### src/rtl/vga_pkg.sv
// vga_pkg: shared framebuffer widths and scheduler state encodings
package vga_pkg;
  localparam int FB_ADDR_W = 16;
  localparam int PIX_W = 12;
  localparam logic [1:0] S_IDLE = 2'd0;
  localparam logic [1:0] S_RD = 2'd1;
  localparam logic [1:0] S_WR = 2'd2;
endpackage

### src/rtl/sync_fifo.sv
// sync_fifo: single-clock FIFO, registered head, no fall-through
module sync_fifo #(
  parameter int WIDTH = 28,
  parameter int DEPTH = 4
) (
  input  logic                     clk,
  input  logic                     rst_n,
  input  logic                     push,
  input  logic                     pop,
  input  logic [WIDTH-1:0]         din,
  output logic [WIDTH-1:0]         dout,
  output logic                     full,
  output logic                     empty,
  output logic [$clog2(DEPTH):0]   level
);
  localparam int AW = $clog2(DEPTH);
  localparam int LW = AW + 1;
  logic [WIDTH-1:0] mem [DEPTH];
  logic [AW-1:0] wr_ptr, rd_ptr;
  assign full = level == LW'(DEPTH);
  assign empty = level == '0;
  assign dout = mem[rd_ptr];
  // storage array needs no reset; occupancy decides what is valid
  always_ff @(posedge clk)
    if (push) mem[wr_ptr] <= din;
  // pointers wrap naturally at the power-of-two depth
  always_ff @(posedge clk or negedge rst_n)
    if (!rst_n) begin
      wr_ptr <= '0;
      rd_ptr <= '0;
      level <= '0;
    end else begin
      wr_ptr <= wr_ptr + AW'(push);
      rd_ptr <= rd_ptr + AW'(pop);
      level <= level + LW'(push) - LW'(pop);
    end
endmodule

### src/rtl/vga_fb_arbiter.sv
// vga_fb_arbiter: single-port framebuffer share, scan-out reads over buffered host writes
module vga_fb_arbiter
  import vga_pkg::*;
#(
  parameter int ADDR_W = FB_ADDR_W,
  parameter int DATA_W = PIX_W,
  parameter int FIFO_DEPTH = 4
) (
  input  logic                          clk_i,
  input  logic                          rst_n_i,
  input  logic                          disp_req_i,
  input  logic [ADDR_W-1:0]             disp_addr_i,
  output logic                          disp_vld_o,
  output logic [DATA_W-1:0]             disp_data_o,
  input  logic                          host_valid_i,
  input  logic [ADDR_W-1:0]             host_addr_i,
  input  logic [DATA_W-1:0]             host_data_i,
  output logic                          host_ready_o,
  output logic                          mem_en_o,
  output logic                          mem_we_o,
  output logic [ADDR_W-1:0]             mem_addr_o,
  output logic [DATA_W-1:0]             mem_wdata_o,
  input  logic [DATA_W-1:0]             mem_rdata_i,
  output logic [$clog2(FIFO_DEPTH):0]   fifo_level_o,
  output logic                          ovf_o
);
  logic [1:0] state, nxt;
  logic full, empty, push, pop;
  logic [ADDR_W+DATA_W-1:0] head;
  logic [2:0] vld_sr;
  assign host_ready_o = !full;
  assign push = host_valid_i && !full;
  assign nxt = disp_req_i ? S_RD : !empty ? S_WR : S_IDLE;
  assign pop = nxt == S_WR;
  assign mem_en_o = state != S_IDLE;
  assign mem_we_o = state == S_WR;
  assign disp_vld_o = vld_sr[2];

  sync_fifo #(.WIDTH(ADDR_W + DATA_W), .DEPTH(FIFO_DEPTH)) u_fifo (
    .clk(clk_i),
    .rst_n(rst_n_i),
    .push(push),
    .pop(pop),
    .din({host_addr_i, host_data_i}),
    .dout(head),
    .full(full),
    .empty(empty),
    .level(fifo_level_o)
  );

  // scheduler: register the chosen access; address/data hold while idle
  always_ff @(posedge clk_i or negedge rst_n_i)
    if (!rst_n_i) begin
      state <= S_IDLE;
      mem_addr_o <= '0;
      mem_wdata_o <= '0;
    end else begin
      state <= nxt;
      if (nxt == S_RD) mem_addr_o <= disp_addr_i;
      else if (nxt == S_WR) {mem_addr_o, mem_wdata_o} <= head;
    end
  // read-valid pipeline: capture RAM data on the stage before the strobe
  always_ff @(posedge clk_i or negedge rst_n_i)
    if (!rst_n_i) begin
      vld_sr <= '0;
      disp_data_o <= '0;
    end else begin
      vld_sr <= {vld_sr[1:0], disp_req_i};
      if (vld_sr[1]) disp_data_o <= mem_rdata_i;
    end
  // sticky overflow on any refused host offer
  always_ff @(posedge clk_i or negedge rst_n_i)
    if (!rst_n_i) ovf_o <= 1'b0;
    else if (host_valid_i && full) ovf_o <= 1'b1;
endmodule

### config.mk
export PLATFORM = asap7
export DESIGN_NAME = vga_fb_arbiter
export DESIGN_NICKNAME = d
export VERILOG_FILES = /design/src/rtl/vga_pkg.sv /design/src/rtl/sync_fifo.sv /design/src/rtl/vga_fb_arbiter.sv
export SDC_FILE = /design/constraint.sdc
export NUM_CORES = 1
export LEC_CHECK = 0
export BUFFER_PORTS_ARGS = -buffer_cell BUFx4_ASAP7_75t_R
export CAP_MARGIN = 30
export CELL_PAD_IN_SITES_DETAIL_PLACEMENT = 1
export CELL_PAD_IN_SITES_GLOBAL_PLACEMENT = 1
export CORE_ASPECT_RATIO = 1.1
export CORE_MARGIN = 2
export CORE_UTILIZATION = 42
export CORNER = TC
export CTS_CLUSTER_DIAMETER = 20
export CTS_CLUSTER_SIZE = 28
export DETAILED_ROUTE_END_ITERATION = 8
export GPL_ROUTABILITY_DRIVEN = 0
export PLACE_DENSITY_LB_ADDON = 0.1
export SYNTH_ARGS = -nofsm -noshare
export SYNTH_HDL_FRONTEND = slang
export SYNTH_SLANG_ARGS = --single-unit
### constraint.sdc
# times in ps, capacitances in fF
create_clock -name clk_i -period 320 [get_ports clk_i]
set_input_delay 32 -clock clk_i [delete_from_list [all_inputs] [get_ports clk_i]]
set_output_delay 32 -clock clk_i [all_outputs]
set_load 0.5 [all_outputs]
==> reports/metrics.yaml <==
status:
  outcome: "finished, final reports clean"
synthesis:
  synth_cell_types: 29
  synth_top_area_cell: "DFFHQNx1"
  yosysMostFrequentCell: "INVx1"
  synth-async-reset-ratio_pct: 31.7
  seq_area_frac_synth_pct: 48.1
  synth_top_area_share_pct: 30.0
  ys_dominant_reg_cell: "DFFHQNx1"
  ys_warn_count: 1
  synth_area_per_cell_um2: 0.135
  synth_cells: 805
  synthesis.area_um2: 109
  synth.top_cells.by_count: "INVx1, DFFHQNx1, AO21x1, AO21x2, OA211x2"
  netlist_top_cells_area: "DFFHQNx1, DFFASRHQNx1, OA211x2"
  yosys_register_bits: 164
sta:
  rsz0062_at_grt: "false"
  fin_hold_ws_ps: 6.04
  relSlewSlack_pct: 24.2
  finalClockSkew_ps: 4.76
  tns_ps: 0
  maxSlewViolCount: 0
  timing.final.crit_period_ps: 303
  post-route-period-util_pct: 94.7
  setup_viol: 0
  finalHoldViolations: 0
  tightest_slew_ps: 243
  max_freq_mhz: 3300
global_route:
  grt_pass1_vias: 7860
  grt_pass1_wl_um: 4070
  track_usage_pct: 7.87
  grt-ovfl-total: 0
  grt_max_degree: 62
setup_path:
  cp_max_fo: 4
  path_class: "register to register"
  critPathSlowestCell: "DFFASRHQNx1"
  required_ps: 389
  crit_buf_inv: 0
  end_kind: "register"
  cp_data_arrival_time_ps: 372
  path_cells: "AND3x2, OR3x1, OAI21x1, AND2x2, FAx1, XNOR2x2, XNOR2x2"
  cpMostUsedCell: "XNOR2x2"
  max_stage_delay_ps: 69
  startpoint_type: "register"
  critical_path.top_delay_family: "simple AND/OR/NAND/NOR gates"
die:
  ios: 108
  dieArea_um2: 404
  row_count: 61
  initial_core_util_pct: 43.3
  die_w_um: 19.4
  die_h_um: 20.9
  core-area_um2: 252
cells_and_area:
  seq_area_um2: 52.4
  multiInputGateArea_um2: 43.9
  num_antenna_cells: 0
  fin_util_pct: 53.5
  syn2layout_area_growth_pct: 23.7
  drive_gt1_share_pct: 42.2
  nFillCells: 1792
  nets: 1121
clocking:
  clk_path_buf_depth: 2
  clkTransAtPathRegs_ps: 18
  h-tree-depth: 4
  cts_buffers: 17
  worstSkewPairLatency_ps: 84
  clkSinkCount: 164
  cts_resized: 0
  cts_tree: "done"
  clock-root-buffer: "BUFx4"
power:
  power_density_mw_per_mm2: 23600
  peakVddDrop_uv: 7450
  p_leak_nw: 106
routing:
  drt_iter0_drc: 207
  drt_pass1_iterations: 4
  wl_per_cell_um: 2.20
  vias_per_cell: 6.54
  wl_um: 2630
  drcViolationCount: 0
  ant_nets: 0
  vias: 7811
job:
  maxCapViolCount: 0
place:
  portBuffers: 107
  dp_hpwl_um: 1660
hold_path:
  hp-class: "primary input to register"
## where the power goes
group / switching (mW) / leakage, nW / total, mW / internal (mW)
sequential: 0.159 / 34.9 / 1.24 / 1.09
combinational: 0.645 / 64.0 / 1.42 / 0.772
clock: 0.250 / 7.01 / 0.515 / 0.265
## logic make-up after synthesis
kind of cell	count (synthesis)	share of synthesized area, %
other	1	0.0402
DFF	164	48.1
AOI/OAI and AO/OA	230	22.2
xor gates and xnor gates	7	1.03
and+or+nand+nor	207	16.9
buffers and inverters	195	11.6
adders and majority gates	1	0.187
## routing by layer
layer | part of all wire, % | wire, um | GRT usage (%) | vias to the layer above
M2 | 40 | 1050 | 17.1 | 4370
M4 | 7.6 | 200 | 2.34 | 68
M1 | - | - | - | 3079
M6 | 0 | 0 | 0 | 0
M5 | 3.3 | 86 | 2.22 | 0
M7 | 0 | 0 | 0 | -
M3 | 49 | 1290 | 16.5 | 294
## metrics by stage
step | instances | power (mW) | setup slack, ps | area [um2]
after floorplan | 856 | 2.46 | 6.43 | 111
after global routing | 1195 | 3.29 | 7.84 | 135
final | 1195 | 3.18 | 17.1 | 135
after global placement | 1043 | 2.63 | 23.3 | 121
after detailed placement | 1043 | 2.66 | 10.2 | 121
after CTS | 1193 | 3.19 | 7.43 | 134
## worst paths after layout
path | startpoint | to | cells after the start | slack, ps
hold / removal | host_addr_i[6] | u_fifo.mem[1][18] | 4 | 6
hold reg to reg | ovf_o | ovf_o | 1 | 55
max in group asynchronous | rst_n_i | mem_addr_o[3] | 3 | 232
setup / recovery | u_fifo.level[1] | u_fifo.level[2] | 7 | 17
min in group asynchronous | rst_n_i | disp_data_o[1] | 3 | 27
setup reg to reg | u_fifo.level[1] | u_fifo.level[2] | 7 | 17
## sequential cells by signal (all words and copies together), names as in the netlist
register,count
mem_wdata_o,12
u_fifo.mem,112
state,1
u_fifo.rd_ptr,2
u_fifo.level,3
mem_addr_o,16
ovf_o,1
vld_sr,3
disp_data_o,12
u_fifo.wr_ptr,2
## area by class of cell
class	count	share of cell area (%)
Inverter	138	4.52
Tap cell	122	2.64
Clock buffer	20	2.84
Timing Repair Buffer	242	15.9
Tie cell	52	1.69
Multi-Input combinational cell	445	32.6
Sequential cell	164	38.9
Clock inverter	12	0.996
## worst register-to-register path, stage by stage (launching register included)
cell and delay [ps]:
DFFASRHQNx1 69, AND3x2 42, OR3x1 33, OAI21x1 21, AND2x2 26, FAx1 25, XNOR2x2 43, XNOR2x2 29
## what timing repair did
action,CTS,global route
setup buffers,0,1
setup endpoints to repair,0,1
endpoints found under the hold margin,194,1
hold buffers,118,1
## cell usage in the layout (no fill, tap or decap), types with 5 or more instances in the layout
cell type and n:
INVx1 136, BUFx2 120, DFFHQNx1 112, BUFx4 108, AO21x1 64, OA211x2 60, AO21x2 60, NOR2x1 58
NAND2x1 57, AND3x1 56, DFFASRHQNx1 52, TIEHIx1 52, OA21x2 28, BUFx10 17, AND2x2 16, AO221x1 16
OR3x1 14, BUFx3 10, INVx4 6, BUFx6f 6, XNOR2x2 5
(Power assumes the default switching activity.)
